### config.mk
export PLATFORM = ihp-sg13g2
export DESIGN_NAME = rmii_stream_bridge
export DESIGN_NICKNAME = d
export VERILOG_FILES = /design/src/rtl/rmii_stream_bridge.sv
export SDC_FILE = /design/constraint.sdc
export NUM_CORES = 1
export LEC_CHECK = 0
export BUFFER_PORTS_ARGS = -buffer_cell sg13g2_buf_1
export CORE_MARGIN = 25
export CORE_UTILIZATION = 50
export CTS_BUF_LIST = sg13g2_buf_8
export DETAILED_ROUTE_END_ITERATION = 8
export GPL_TIMING_DRIVEN = 0
export PLACE_DENSITY = 0.7
export SLEW_MARGIN = 5
export SYNTH_ARGS = -nofsm -noshare
export SYNTH_HDL_FRONTEND = slang
export SYNTH_SLANG_ARGS = --single-unit
### constraint.sdc
create_clock -name clk -period 4 [get_ports clk]
set_input_delay 0 -clock clk [delete_from_list [all_inputs] [get_ports clk]]
set_output_delay 0 -clock clk [all_outputs]
set_load 0.01 [all_outputs]
### src/rtl/rmii_stream_bridge.sv
// RMII PHY pins <-> MAC valid/ready word stream at 10/100 Mb/s, all on the 50 MHz reference clock.
// Build macro RMII_PREAMBLE_STRIP_EN: RX drops preamble and SFD before delivering words.
module rmii_stream_bridge #(
  parameter int MAC_W         = 8,
  parameter int RX_FIFO_DEPTH = 8,
  parameter int IFG_DIBITS    = 48
) (
  input  logic             clk,
  input  logic             rst,
  input  logic             speed_10,
  input  logic [1:0]       phy_rxd,
  input  logic             phy_crs_dv,
  output logic [1:0]       phy_txd,
  output logic             phy_tx_en,
  output logic [MAC_W-1:0] rx_data,
  output logic             rx_last,
  output logic             rx_err,
  output logic             rx_valid,
  input  logic             rx_ready,
  input  logic [MAC_W-1:0] tx_data,
  input  logic             tx_last,
  input  logic             tx_valid,
  output logic             tx_ready,
  output logic             rx_overflow,
  output logic             tx_underrun
);
  localparam logic [1:0] LAST_POS = 2'(MAC_W / 2 - 1);
  localparam int AW = $clog2(RX_FIFO_DEPTH);
  localparam int CW = $clog2(IFG_DIBITS + 1);
  localparam logic [AW:0] DEPTH_C = (AW + 1)'(RX_FIFO_DEPTH);
  localparam logic [AW:0] DEPTH_M1 = (AW + 1)'(RX_FIFO_DEPTH - 1);
`ifdef RMII_PREAMBLE_STRIP_EN
  localparam logic STRIP = 1'b1;
`else
  localparam logic STRIP = 1'b0;
`endif

  typedef enum logic {RX_IDLE, RX_RECV} rx_state_t;
  typedef enum logic [1:0] {TX_IDLE, TX_SEND, TX_FLUSH, TX_GAP} tx_state_t;

  rx_state_t rx_state_q, rx_state_d;
  tx_state_t tx_state_q, tx_state_d;
  logic speed_q, speed_d, run_q;
  logic [3:0] cnt_q, cnt_d;
  logic strobe, rx_start, rx_end, load_slot;
  logic [MAC_W-1:0] w_q, w_d, pend_q, pend_d, wnew, push_data;
  logic [1:0] pos_q, pos_d;
  logic pend_vld_q, pend_vld_d, sfd_q, sfd_d, ferr_q, ferr_d;
  logic push, push_last, push_err, pop, accept, ovf_q, ovf_d;
  logic [MAC_W+1:0] mem [RX_FIFO_DEPTH];
  logic [MAC_W+1:0] rd_entry;
  logic [AW-1:0] wp_q, wp_d, rp_q, rp_d;
  logic [AW:0] fcnt_q, fcnt_d, occ;
  logic [MAC_W-1:0] sh_q, sh_d;
  logic [1:0] dpos_q, dpos_d, txd_q, txd_d;
  logic tlast_q, tlast_d, txen_q, txen_d, urun_q, urun_d;
  logic [CW-1:0] gap_q, gap_d;

  assign strobe    = !speed_q || (cnt_q == 4'd0);
  assign rx_start  = (rx_state_q == RX_IDLE) && strobe && phy_crs_dv && (phy_rxd == 2'b01);
  // CRS_DV may drop mid-nibble on carrier loss; the frame only closes on a nibble boundary.
  assign rx_end    = (rx_state_q == RX_RECV) && strobe && !phy_crs_dv && (!sfd_q || !pos_q[0]);
  assign load_slot = ((tx_state_q == TX_IDLE) && strobe) ||
                     ((tx_state_q == TX_SEND) && strobe && (dpos_q == LAST_POS) && !tlast_q) ||
                     (tx_state_q == TX_FLUSH);
  assign tx_ready  = run_q && load_slot;

  always_comb begin
    speed_d = speed_q;
    cnt_d   = cnt_q;
    if (speed_q) cnt_d = (cnt_q == 4'd9) ? 4'd0 : cnt_q + 4'd1;
    if ((rx_state_q == RX_IDLE) && (tx_state_q == TX_IDLE) && !rx_start &&
        !(tx_ready && tx_valid) && (speed_10 != speed_q)) begin
      speed_d = speed_10;
      cnt_d   = 4'd0;
    end
  end

  always_ff @(posedge clk or posedge rst) begin
    if (rst) begin
      rx_state_q <= RX_IDLE;
      tx_state_q <= TX_IDLE;
    end else begin
      rx_state_q <= rx_state_d;
      tx_state_q <= tx_state_d;
    end
  end

  always_comb begin
    rx_state_d = rx_state_q;
    if (rx_start) rx_state_d = RX_RECV;
    else if (rx_end) rx_state_d = RX_IDLE;
  end

  // Pending is flushed as a data word once a dibit of the next word shows up, so a partial
  // trailing word and the pending word never need pushing in the same cycle.
  always_comb begin
    w_d = w_q; pos_d = pos_q; pend_d = pend_q; pend_vld_d = pend_vld_q; sfd_d = sfd_q;
    push = 1'b0; push_last = 1'b0; push_err = 1'b0; push_data = pend_q;
    wnew = (pos_q == 2'd0) ? '0 : w_q;
    wnew[2*pos_q +: 2] = phy_rxd;
    if (rx_start) begin
      pend_vld_d = 1'b0;
      sfd_d      = !STRIP;
      w_d        = '0;
      w_d[1:0]   = STRIP ? 2'b00 : 2'b01;
      pos_d      = STRIP ? 2'd0 : 2'd1;
    end else if (rx_end) begin
      pend_vld_d = 1'b0;
      if (pos_q != 2'd0) begin
        push = 1'b1; push_last = 1'b1; push_err = 1'b1; push_data = w_q;
      end else if (pend_vld_q) begin
        push = 1'b1; push_last = 1'b1;
      end
    end else if ((rx_state_q == RX_RECV) && strobe) begin
      if (!sfd_q) begin
        if (phy_rxd == 2'b11) sfd_d = 1'b1;
      end else begin
        if ((pos_q == 2'd0) && pend_vld_q) begin
          push = 1'b1; pend_vld_d = 1'b0;
        end
        w_d = wnew;
        if (pos_q == LAST_POS) begin
          pend_d = wnew; pend_vld_d = 1'b1; pos_d = 2'd0;
        end else begin
          pos_d = pos_q + 2'd1;
        end
      end
    end
  end

  // The last slot is held back for the word that closes the frame.
  assign pop = rx_valid && rx_ready;
  assign occ = fcnt_q - {{AW{1'b0}}, pop};
  always_comb begin
    accept = push && (push_last ? (occ < DEPTH_C) : (occ < DEPTH_M1));
    ovf_d  = push && !accept;
    ferr_d = ferr_q;
    if (ovf_d) ferr_d = 1'b1;
    if ((push && push_last) || rx_start) ferr_d = 1'b0;
    wp_d   = accept ? wp_q + 1'b1 : wp_q;
    rp_d   = pop ? rp_q + 1'b1 : rp_q;
    fcnt_d = fcnt_q + {{AW{1'b0}}, accept} - {{AW{1'b0}}, pop};
  end

  always_ff @(posedge clk) begin
    if (accept) mem[wp_q] <= {push_err | (push_last & ferr_q), push_last, push_data};
  end

  assign rd_entry    = mem[rp_q];
  assign rx_valid    = (fcnt_q != '0);
  assign rx_data     = rx_valid ? rd_entry[MAC_W-1:0] : '0;
  assign rx_last     = rx_valid && rd_entry[MAC_W];
  assign rx_err      = rx_valid && rd_entry[MAC_W+1];
  assign rx_overflow = ovf_q;

  always_comb begin
    tx_state_d = tx_state_q;
    unique case (tx_state_q)
      TX_IDLE:  if (tx_ready && tx_valid) tx_state_d = TX_SEND;
      TX_SEND:  if (strobe && (dpos_q == LAST_POS)) begin
                  if (tlast_q) tx_state_d = TX_GAP;
                  else if (!tx_valid) tx_state_d = TX_FLUSH;
                end
      TX_FLUSH: if (tx_valid && tx_last) tx_state_d = TX_GAP;
      TX_GAP:   if (strobe && (gap_q == CW'(IFG_DIBITS - 1))) tx_state_d = TX_IDLE;
      default:  tx_state_d = TX_IDLE;
    endcase
  end

  always_comb begin
    sh_d = sh_q; dpos_d = dpos_q; tlast_d = tlast_q; txd_d = txd_q; txen_d = txen_q;
    gap_d = gap_q; urun_d = 1'b0;
    if (tx_ready && tx_valid && (tx_state_q != TX_FLUSH)) begin
      sh_d = tx_data; dpos_d = 2'd0; tlast_d = tx_last; txd_d = tx_data[1:0]; txen_d = 1'b1;
    end else if ((tx_state_q == TX_SEND) && strobe) begin
      if (dpos_q != LAST_POS) begin
        dpos_d = dpos_q + 2'd1;
        txd_d  = sh_q[2*dpos_d +: 2];
      end else begin
        txd_d = 2'b00; txen_d = 1'b0; gap_d = '0; urun_d = !tlast_q;
      end
    end else if (tx_state_q == TX_FLUSH) begin
      gap_d = '0;
    end else if ((tx_state_q == TX_GAP) && strobe) begin
      gap_d = gap_q + 1'b1;
    end
  end

  assign phy_txd     = txd_q;
  assign phy_tx_en   = txen_q;
  assign tx_underrun = urun_q;

  always_ff @(posedge clk or posedge rst) begin
    if (rst) begin
      speed_q <= 1'b0; cnt_q <= 4'd0; run_q <= 1'b0;
      w_q <= '0; pos_q <= 2'd0; pend_q <= '0; pend_vld_q <= 1'b0; sfd_q <= 1'b0; ferr_q <= 1'b0;
      wp_q <= '0; rp_q <= '0; fcnt_q <= '0; ovf_q <= 1'b0;
      sh_q <= '0; dpos_q <= 2'd0; tlast_q <= 1'b0; txd_q <= 2'b00; txen_q <= 1'b0;
      urun_q <= 1'b0; gap_q <= '0;
    end else begin
      speed_q <= speed_d; cnt_q <= cnt_d; run_q <= 1'b1;
      w_q <= w_d; pos_q <= pos_d; pend_q <= pend_d; pend_vld_q <= pend_vld_d;
      sfd_q <= sfd_d; ferr_q <= ferr_d;
      wp_q <= wp_d; rp_q <= rp_d; fcnt_q <= fcnt_d; ovf_q <= ovf_d;
      sh_q <= sh_d; dpos_q <= dpos_d; tlast_q <= tlast_d; txd_q <= txd_d; txen_q <= txen_d;
      urun_q <= urun_d; gap_q <= gap_d;
    end
  end
endmodule
Word-level counts from Yosys, hierarchy flattened
Memories as Yosys holds them, arrays and structs flattened. Cells that the tools add are included.

Add/sub/neg operators: 10. $lt $le $gt $ge: 2. Eq/ne operators: 20. Shift-type cells: 3. Multiplexer cells: 71. Bitwise gates (word level): 6. Reductions and logical operators: 65.

Operators with widths (number): 2-to-1 mux 8 bit (9); 2-to-1 mux 1 bit (36); 2-to-1 mux 2 bit (17); negator 3 -> 34 bit (1); variable shift 2 x 34 -> 8 bit (first input constant) (1); indexed part select 2 x 34 -> 8 bit (1); logical AND 1 bit (28); 2-to-1 mux 6 bit (4); inequality test 2 bit (second input constant) (8); nonzero test 2 bit (8); 2-to-1 mux 4 bit (3); equality test 2 bit (second input constant) (5); AND reduction 5 bit (2); AND reduction 3 bit (3); nonzero test 3 bit (3); bitwise mux 8 bit (1); logical NOT 1 bit (8); case mux 2 bit (4 select lines) (1); nonzero test 4 bit (2); indexed part select 8 x 4 -> 2 bit (1); subtractor 4 x 1 -> 4 bit (2); adder 3 x 1 -> 3 bit (second input constant) (2); adder 6 x 1 -> 6 bit (second input constant) (1); equality test 6 bit (second input constant) (1); 17 further kinds (29).

Register bits: 62. Bits in writable memories: 80. Bits of input ports: 17. Logic and storage cells: 200. Memories kept: 1.

Memories: mem (words 8, bits a word 10, read ports 1, clocked after memory_dff 0, write ports 1, line 50) `logic [MAC_W+1:0] mem [RX_FIFO_DEPTH];`.

Logic depth before layout (Yosys ltp)
Gate-level depths: netlist (run 1).

Depth in word-level cells: 13. Gate-level depth with buffers: 9. Depth with buffers taken out: 6.

Least setup slack after synthesis (run 1)
Ideal clock, no wire load.

Path type: register -> register. Start point: register cnt_q[1]. End point: memory mem[0][6] in the netlist's numbering. Library setup time: 0.122 ns. Data arrival time: 1.247 ns. Required time: 3.878 ns. Setup slack: 2.632 ns. Stages on the path, launching flop included: 10. Path buffers: 3. Cells stage by stage: dfrbpq_1 > buf_4 > or4_1 > a21oi_2 > nand2_1 > nor2_1 > buf_4 > mux2_1 > buf_4 > mux2_1.

Cells in the longest elaborated chain, start to end: 11.

RTL lines: start: declaration (line 44) `logic [3:0] cnt_q, cnt_d;`; start signal: assignment (line 196) `speed_q <= 1'b0; cnt_q <= 4'd0; run_q <= 1'b0;`; start signal: assignment (line 202) `speed_q <= speed_d; cnt_q <= cnt_d; run_q <= 1'b1;`; logical NOT 4 bit (*) (line 59) `assign strobe = !speed_q || (cnt_q == 4'd0);`; logical OR 1 bit (*) (line 59); logical AND 1 bit (line 62, 115); logical AND 1 bit (2 in a row) (line 62) `assign rx_end = (rx_state_q == RX_RECV) && strobe && !phy_crs_dv && (!sfd_q || !pos_q[0]);`; 2-to-1 mux 1 bit (line 108) `end else if (rx_end) begin`; 2-to-1 mux 1 bit (line 102) `if (rx_start) begin`; 2-to-1 mux 1 bit (line 136) `accept = push && (push_last ? (occ < DEPTH_C) : (occ < DEPTH_M1));`; logical AND 1 bit (line 136); 2-to-1 mux 1 bit (line 147) `if (accept) mem[wp_q] <= {push_err | (push_last & ferr_q), push_last, push_data};`; 2-to-1 mux 1 bit (not written as such) (line 147); end: declaration (line 50).

Every way passes the cells marked *; elsewhere a longest branch is shown, timed or not.

Final worst setup path (run 1)
Start point: register sfd_q. End point: memory mem[7][3] in the netlist's numbering.

Cells in the longest elaborated chain, start to end: 9.

RTL lines: start: declaration (line 48) `logic pend_vld_q, pend_vld_d, sfd_q, sfd_d, ferr_q, ferr_d;`; start signal: assignment (line 197) `w_q <= '0; pos_q <= 2'd0; pend_q <= '0; pend_vld_q <= 1'b0; sfd_q <= 1'b0; ferr_q <= 1'b0;`; start signal: assignment (line 204) `sfd_q <= sfd_d; ferr_q <= ferr_d;`; logical NOT 1 bit; logical OR 1 bit (line 62); logical AND 1 bit (line 62); 2-to-1 mux 1 bit (line 108); 2-to-1 mux 1 bit (line 102); 2-to-1 mux 1 bit (line 136); logical AND 1 bit (line 136); 2-to-1 mux 1 bit (line 147); 2-to-1 mux 1 bit (not written as such) (line 147).

Several ways; a longest one is shown, not always the timed one.

==> reports/results.tsv, run 1 <==
metric	value	unit
dominant_register_cell_in_the_synthesized_netlist	sg13g2_dfrbpq_1	
cp_cell_sequence	buf_4 -> buf_1 -> and2_1 -> nor2_1 -> nand2_1 -> a21oi_2 -> buf_1 -> and4_1 -> buf_8 -> buf_1 -> mux2_1	
path_clk_slew	0.02	ns
cts.htree.levels	5	
post_synth_instance_area	12500	um2
critical-path-max-stage-delay	0.28	ns
design.portCount	34	
track_usage	7.22	%
crit_path_frequent_cell	sg13g2_buf_1	
globalRouteOverflowTotal	0	
grt_max_degree	17	
routed_via_density	6.05	
floorplan.initialDensity	51.4	%
finalMaxSlewViolations	0	
clk_path_buf_depth	3	
worstSetupEndpointType	flop	
synth_cell_types	33	
cts_tree	done	
timing.critical_path.required	4.18	ns
synth.most_common_cell	sg13g2_dfrbpq_1	
fp.dieH	208	um
fp.coreArea	24400	um2
start_kind	flop	
clock-sinks	140	
worst-slew-pin-transition	0.460	ns
routed_wl	22.3	mm
synth_seq_area_share	54.7	%
post_synthesis_average_cell_area	21.3	um2
timing.critical_path.arrival	2.19	ns
synth_area_leader_cell	sg13g2_dfrbpq_1	
first_iter_violations	284	
final.min_clock_period	2.01	ns
cts_setup_buffers	0	
tritoncts.num_buffers	49	
clock_skew	0.0101	ns
critical_path_class	flop to flop	
crit_path_max_fanout	8	
cts.root.buffer_cell	sg13g2_buf_8	
ys_top_cells_by_count	sg13g2_dfrbpq_1, sg13g2_mux2_1, sg13g2_nand2_1, sg13g2_o21ai_1, sg13g2_a21oi_1	
grt_pass1_wl	35.6	mm
post_synth_inst_count	588	
num-nets-final	817	
globalplace.congestion	0.511	
worst_skew_pair.late_latency	0.31	ns
dp.cells	735	
power.ir.vdd_worst	4.99	mV
die_width	208	um
design.die.area	43400	um2
setup_viol	0	
max-cap-violations	0	
crit_slowest_cell	sg13g2_buf_1	
drive_above_1_share	9.51	%
synth.area.top_cells	sg13g2_dfrbpq_1, sg13g2_mux2_1, sg13g2_mux4_1	
avgRoutedWirePerCell	27.5	um
placement_rows	41	
finalHoldViolCount	0	
fin_setup_tns	0	ns
layout_worst_path_cycle_share	50.3	%
power.density_cell_area	353	nW/um2
violated_checks	fanout limit	
place_hpwl	16.3	mm
ys.warnings.count	1	
layout_overhead_on_the_synthesized_area	20.1	%
postSynthRegisterBits	140	
fanout_violations	1	
finalNonFillerCells	810	
drtAntennaViolNets	0	
initial_antenna_violation_count	0	
dr_total_vias	4901	
ctsResizeCount	0	
taps	0	
timing.hold.worst.class	input port to flop	
ctsHoldBuffers	14	
drc	0	
maxClockFrequency	0.497	GHz
firstDrtPassIters	4	
timing.max_slew.rel_slack	81.7	%
antenna-diode-count	0	
layout.core_utilization	61.7	%
status	finished with violations	
grt_pass1_vias	5234	
post-synth-top-area-fraction	54.7	%
io_buffer_count	32	
power_leakage	685	nW
rsz0062_at_grt	false	
-- metal layers --
layer	wire, um	vias to the layer above	global-route usage (%)
Metal5	0	-	0
Metal4	393	0	0
Metal3	9350	82	10.8
Metal2	12500	2270	19.0
Metal1	-	2549	-
-- where the power goes --
group | total, W | switching, W | internal, W
Combinational | 0.00136 | 0.000660 | 0.000697
Sequential | 0.00259 | 0.000145 | 0.00245
Clock | 0.00136 | 0.000460 | 0.000904
-- layout make-up --
cell class                      count  area [um2]
Timing Repair Buffer               81         715
Tie cell                           81         588
Clock buffer                       49        1160
Multi-Input combinational cell    381        5050
Fill cell                        1197        9350
Clock inverter                     12        65.3
Inverter                           19         103
Buffer                             47         510
Sequential cell                   140        6860
-- worst max-delay path: cells and delay by family, from the launching register on --
kind / cells / cell delay, ns
AO/OA/AOI/OAI: 1 / 0.10
AND/OR/NAND/NOR: 4 / 0.68
flip-flops: 1 / 0.16
multiplexers: 1 / 0.23
buffers and inverters: 5 / 0.73
-- worst paths after layout --
check	end	from	slack [ns]	cells after the start
max in group asynchronous	w_q[3]	rst	3.36	5
setup reg to reg	mem[7][3]	sfd_q	1.99	11
hold / removal	w_q[5]	phy_crs_dv	0.06	4
setup / recovery	mem[7][3]	sfd_q	1.99	11
min in group asynchronous	pend_q[7]	rst	0.07	3
hold reg to reg	pend_q[7]	pend_q[7]	0.28	2
-- cells by family (layout without fill, tap and decap cells) --
group,after synthesis,in the layout,share of synthesized area (%)
simple gates,162,162,11.4
flops,140,140,54.7
mux,126,126,21.4
compound gates,82,82,6.24
buf+inv,66,208,4.89
xor+xnor,11,11,1.27
other cells,1,81,0.0579
-- cells in the final DEF (no fill, tap or decap), types with 27 or more instances in the layout --
cell	count
sg13g2_nand2_1	48
sg13g2_buf_1	91
sg13g2_mux2_1	106
sg13g2_dfrbpq_1	140
sg13g2_inv_1	31
sg13g2_nor2_1	27
sg13g2_tiehi	81
sg13g2_a21oi_1	29
sg13g2_o21ai_1	41
sg13g2_buf_8	51
-- through the flow --
step                      hold WS (ns)  power, W  setup WS (ns)  area, um2
after floorplan                 0.0956   0.00361           2.63      13100
after global placement           0.175   0.00387           2.30      13300
after detailed placement         0.171   0.00396           1.99      13600
after CTS                       0.0462   0.00533           1.99      15000
after global routing            0.0642   0.00556           1.83      15000
final                           0.0643   0.00532           1.99      15000
-- state kept, by name, summed over array words and instances (netlist names), 2 cells and up --
register,count
cnt_q,4
dpos_q,2
fcnt_q,4
gap_q,6
mem,80
pend_q,8
phy_txd,2
pos_q,2
rp_q,3
sh_q,6
tx_state_q,2
w_q,8
wp_q,3
(Power assumes the default switching activity.)
==> inputs of run 2 (changes only) <==
==> constraint.sdc (replaced) <==
create_clock -name clk -period 2.05 [get_ports clk]
set_input_delay 0 -clock clk [delete_from_list [all_inputs] [get_ports clk]]
set_output_delay 0 -clock clk [all_outputs]
set_load 0.01 [all_outputs]
==> reports/results.tsv, run 2 (synthesized netlist as in run 1, its figures left out) <==
metric	value	unit
die_width	208	um
power.share.switching	23.8	%
violated_checks	fanout limit	
timing.max_slew.rel_slack	81.7	%
timing.critical_path.arrival	2.07	ns
design.portCount	34	
crit-reg2reg-capture	mem[3][7]	
setup_viol	0	
layout_worst_path_cycle_share	92.2	%
track_usage	7.22	%
fp.dieH	208	um
floorplan.initialDensity	51.4	%
avgRoutedWirePerCell	27.5	um
most_common_cell_after_layout_fill_and_taps_aside	sg13g2_dfrbpq_1	
drc	0	
routed.top_layer	Metal4	
worst-slew-pin-transition	0.460	ns
comb_power_share	25.5	%
critical_path_class	flop to flop	
routed-wl-metal3	9.36	mm
power.clock.fraction	25.7	%
path_clk_slew	0.02	ns
finalMaxSlewViolations	0	
fillerInstances	1197	
routed_wl	22.3	mm
layout.core_utilization	61.7	%
seq_power_share	48.8	%
status	finished with violations	
taps	0	
fin_setup_tns	0	ns
wl_metal2	12.4	mm
fanout_violations	1	
maxClockFrequency	0.529	GHz
clk_path_buf_depth	3	
most-common-layout-cells	sg13g2_dfrbpq_1, sg13g2_mux2_1, sg13g2_buf_1	
io_buffer_count	32	
clock_skew	0.0101	ns
grt_max_degree	17	
worst_reg2reg_path_length_in_cells	11	
design.die.area	43400	um2
worstSetupEndpointType	flop	
cts.htree.levels	5	
timing.critical_path.required	2.23	ns
cts_tree	done	
metal4_length	466	um
clock-sinks	140	
num-nets-final	817	
place_hpwl	16.3	mm
worst-r2r-setup-slack	0.16	ns
area_used_by_sequential_logic_in_the_layout	6860	um2
cts_setup_buffers	0	
globalRouteOverflowTotal	0	
cts.root.buffer_cell	sg13g2_buf_8	
routed_via_density	6.04	
drtAntennaViolNets	0	
worst_skew_pair.late_latency	0.31	ns
firstDrtPassIters	4	
drive_above_1_share	10.0	%
power.ir.vdd_worst	9.74	mV
regToRegStartpoint	sfd_q	
largest_reg_flops	80	
power_leakage	684	nW
power.density_cell_area	689	nW/um2
tritoncts.num_buffers	49	
antenna-diode-count	0	
top_regs	mem x80, pend_q x8, w_q x8	
initial_antenna_violation_count	0	
switch_pwr	0.00247	W
grt_pass1_wl	35.6	mm
fp.coreArea	24400	um2
layout_overhead_on_the_synthesized_area	20.1	%
final.min_clock_period	1.89	ns
crit_path_max_fanout	8	
grt_pass1_vias	5234	
internal_power	0.00790	W
finalHoldViolCount	0	
first_iter_violations	294	
largest_register	mem	
timing.hold.worst.class	input port to async pin	
placement_rows	41	
start_kind	flop	
rsz0062_at_grt	false	
multi_input_combinational_cell_area	5050	um2
globalplace.congestion	0.511	
dr_total_vias	4891	
max-cap-violations	0	
## run 2: cell count changes in the layout (fill, tap and decap cells not counted)
cell | previous run | this run
sg13g2_buf_2 | 3 | 7
sg13g2_buf_1 | 91 | 87
## run 2: through the flow
| stage | worst slack, ns | cells | instance area [um2] | total power [W] | hold slack (ns) |
|---|---|---|---|---|---|
| 6_report | 0.160 | 810 | 15100 | 0.0104 | 0.0657 |
| 5_1_grt | 0.0227 | 810 | 15100 | 0.0108 | 0.0642 |
| 4_1_cts | 0.0357 | 810 | 15000 | 0.0104 | 0.0462 |
| 3_5_place_dp | 0.0428 | 735 | 13600 | 0.00772 | 0.171 |
| 3_3_place_gp | 0.349 | 700 | 13300 | 0.00755 | 0.175 |
| 2_1_floorplan | 0.682 | 668 | 13100 | 0.00704 | 0.0956 |
## run 2: worst max path at each step
stage / start / to / slack [ns] / cells past startpoint
finish: sfd_q / mem[3][7] / 0.16 / 11
global placement: rst / fcnt_q[2] / 0.35 / 2
CTS: sfd_q / mem[3][7] / 0.04 / 11
detailed placement: sfd_q / mem[7][2] / 0.04 / 11
global route: sfd_q / mem[7][3] / 0.02 / 11
floorplan: cnt_q[1] / mem[0][6] / 0.68 / 9
## run 2: final cells by class
class	count	share of cell area, %
Clock buffer	49	7.68
Tie cell	81	3.90
Sequential cell	140	45.6
Timing Repair Buffer	81	4.80
Clock inverter	12	0.434
Buffer	47	3.39
Multi-Input combinational cell	381	33.6
Inverter	19	0.687
## run 2: repair_timing
item	4_1_cts	5_1_grt
hold buffers	14	0
endpoints found under the hold margin	19	0
gates resized for setup	0	4
setup endpoints to repair	0	26
## run 2: critical path, stage by stage (launching register included)
cell and delay [ns]:
sg13g2_dfrbpq_1 0.16, sg13g2_buf_4 0.07, sg13g2_buf_1 0.13, sg13g2_and2_1 0.11, sg13g2_nor2_1 0.19, sg13g2_nand2_1 0.17, sg13g2_a21oi_2 0.10, sg13g2_buf_1 0.16
sg13g2_and4_1 0.21, sg13g2_buf_8 0.09, sg13g2_buf_2 0.17, sg13g2_mux2_1 0.20
## run 2: power by group through the flow
stage | Sequential [W] | Combinational, W | Clock (W)
global placement | 0.00506 | 0.00249 | 0
global route | 0.00512 | 0.00290 | 0.00282
CTS | 0.00507 | 0.00266 | 0.00269
detailed placement | 0.00509 | 0.00263 | 0
floorplan | 0.00501 | 0.00204 | 0
finish | 0.00506 | 0.00264 | 0.00266
## run 2: per-layer routing
metal	vias to the layer above	GRT usage, %
Metal1	2548	-
Metal5	-	0
Metal4	0	0
Metal2	2260	19.0
Metal3	83	10.8
==> inputs of run 3 (changes only) <==
--- a/config.mk
+++ b/config.mk
@@ -11,6 +11,7 @@
 export CTS_BUF_LIST = sg13g2_buf_8
 export DETAILED_ROUTE_END_ITERATION = 8
 export GPL_TIMING_DRIVEN = 0
+export MAX_ROUTING_LAYER = Metal4
 export PLACE_DENSITY = 0.7
 export SLEW_MARGIN = 5
 export SYNTH_ARGS = -nofsm -noshare
==> reports/results.tsv, run 3 (synthesized netlist as in run 1, its figures left out) <==
metric	value	unit
grt_pass1_vias	5243	
dr_total_vias	4914	
finalWorstSetupSlack	0.145	ns
timing.critical_path.required	2.23	ns
critical-path-max-stage-delay	0.21	ns
cts.root.buffer_cell	sg13g2_buf_8	
routed_via_density	6.07	
fp.dieH	208	um
finalHoldViolCount	0	
cts.htree.levels	5	
max-cap-violations	0	
floorplan.initialDensity	51.4	%
timing.critical_path.arrival	2.08	ns
cts_tree	done	
clock_skew	0.0115	ns
power.density_cell_area	689	nW/um2
worst_reg2reg_path_length_in_cells	11	
timing.max_slew.rel_slack	81.5	%
path_clk_slew	0.02	ns
fin_worst_hold_slack	0.0733	ns
fp.coreArea	24400	um2
firstDrtPassIters	4	
crit_path_frequent_cell	sg13g2_buf_1	
taps	0	
finalMaxSlewViolations	0	
finalNonFillerCells	810	
io_buffer_count	32	
violated_checks	fanout limit	
antenna-diode-count	0	
layout_worst_path_cycle_share	92.9	%
num-nets-final	817	
seq_power_share	48.8	%
power.ir.vdd_worst	9.73	mV
rsz0062_at_grt	false	
clk_path_buf_depth	3	
initial_antenna_violation_count	0	
worstSetupEndpointType	flop	
power.clock.fraction	25.7	%
power.share.switching	23.8	%
grt_pass1_wl	35.8	mm
switch_pwr	0.00247	W
crit_slowest_cell	sg13g2_and4_1	
cp_cell_sequence	buf_4 -> buf_1 -> and2_1 -> nor2_1 -> nand2_1 -> a21oi_2 -> buf_1 -> and4_1 -> buf_8 -> buf_2 -> mux2_1	
dp.cells	735	
crit_path_max_fanout	8	
final.min_clock_period	1.90	ns
timing.hold.worst.class	input port to async pin	
comb_power_share	25.5	%
tritoncts.num_buffers	49	
globalplace.congestion	0.632	
fanout_violations	1	
grt_max_degree	17	
cts_setup_buffers	0	
largest_register	mem	
timing.critical_path.max_delay_family	simple AND/OR/NAND/NOR gates	
wl_metal2	12.5	mm
avgRoutedWirePerCell	27.5	um
worst-slew-pin-transition	0.465	ns
clock-sinks	140	
crit_cells	11	
globalRouteOverflowTotal	0	
setup_viol	0	
drtAntennaViolNets	0	
design.portCount	34	
worst_skew_pair.late_latency	0.31	ns
maxClockFrequency	0.525	GHz
track_usage	10.0	%
drive_above_1_share	10.0	%
critical_path_class	flop to flop	
fin_setup_tns	0	ns
first_iter_violations	295	
power_leakage	684	nW
critPathBufInv	5	
metal4_length	383	um
top_regs	mem x80, pend_q x8, w_q x8	
start_kind	flop	
drc	0	
routed_wl	22.3	mm
design.die.area	43400	um2
internal_power	0.00790	W
layout_overhead_on_the_synthesized_area	20.1	%
largest_reg_flops	80	
fillerInstances	1197	
most-common-layout-cells	sg13g2_dfrbpq_1, sg13g2_mux2_1, sg13g2_buf_1	
die_width	208	um
routed-wl-metal3	9.41	mm
place_hpwl	16.3	mm
placement_rows	41	
most_common_cell_after_layout_fill_and_taps_aside	sg13g2_dfrbpq_1	
place_ws	0.0428	ns
status	finished with violations	
-- run 3: worst paths after layout --
kind                                 start   endpoint  slack, ns
worst max-delay path                 sfd_q  mem[3][7]       0.15
worst min-delay path                   rst  pend_q[7]       0.07
worst max register to register       sfd_q  mem[3][7]       0.15
worst min register to register   pend_q[7]  pend_q[7]       0.28
max in group asynchronous              rst  pend_q[2]       1.40
min in group clk                phy_crs_dv     w_q[5]       0.08
-- run 3: metrics by stage --
stage | power, W | util, % | cell area (um2)
after floorplan | 0.00704 | - | 13100
after detailed placement | 0.00772 | 55.7 | 13600
final | 0.0104 | 61.7 | 15100
after CTS | 0.0104 | 61.7 | 15000
after global placement | 0.00755 | 54.7 | 13300
after global routing | 0.0108 | 61.7 | 15100
-- run 3: worst reg2reg max path, stage delays in order (launching register included) --
cell,delay (ns)
sg13g2_dfrbpq_1,0.16
sg13g2_buf_4,0.07
sg13g2_buf_1,0.13
sg13g2_and2_1,0.11
sg13g2_nor2_1,0.19
sg13g2_nand2_1,0.18
sg13g2_a21oi_2,0.10
sg13g2_buf_1,0.16
sg13g2_and4_1,0.21
sg13g2_buf_8,0.09
sg13g2_buf_2,0.18
sg13g2_mux2_1,0.20
-- run 3: area by class of cell --
class	instances	area (um2)	share of cell area (%)
Multi-Input combinational cell	381	5050	33.6
Buffer	47	510	3.39
Clock inverter	12	65.3	0.434
Inverter	19	103	0.687
Tie cell	81	588	3.90
Clock buffer	49	1160	7.68
Sequential cell	140	6860	45.6
Timing Repair Buffer	81	722	4.80
-- run 3: what timing repair did --
| item | CTS | global route |
|---|---|---|
| endpoints found under the setup margin | 0 | 26 |
| endpoints found under the hold margin | 19 | 0 |
| hold buffers | 14 | 0 |
| resized for setup | 0 | 4 |
-- run 3: per-layer routing --
layer | up-vias | track usage, % | share of wire, %
Metal5 | - | - | 0
Metal4 | 0 | 0 | 1.7
Metal3 | 85 | 10.8 | 42
Metal2 | 2282 | 19.0 | 56
Metal1 | 2547 | - | -
-- run 3: power by group through the flow --
stage / registers [W] / logic [W] / clock network (W)
after floorplan: 0.00501 / 0.00204 / 0
after global placement: 0.00506 / 0.00249 / 0
after detailed placement: 0.00509 / 0.00263 / 0
after CTS: 0.00507 / 0.00266 / 0.00269
after global routing: 0.00512 / 0.00290 / 0.00282
final: 0.00506 / 0.00265 / 0.00266
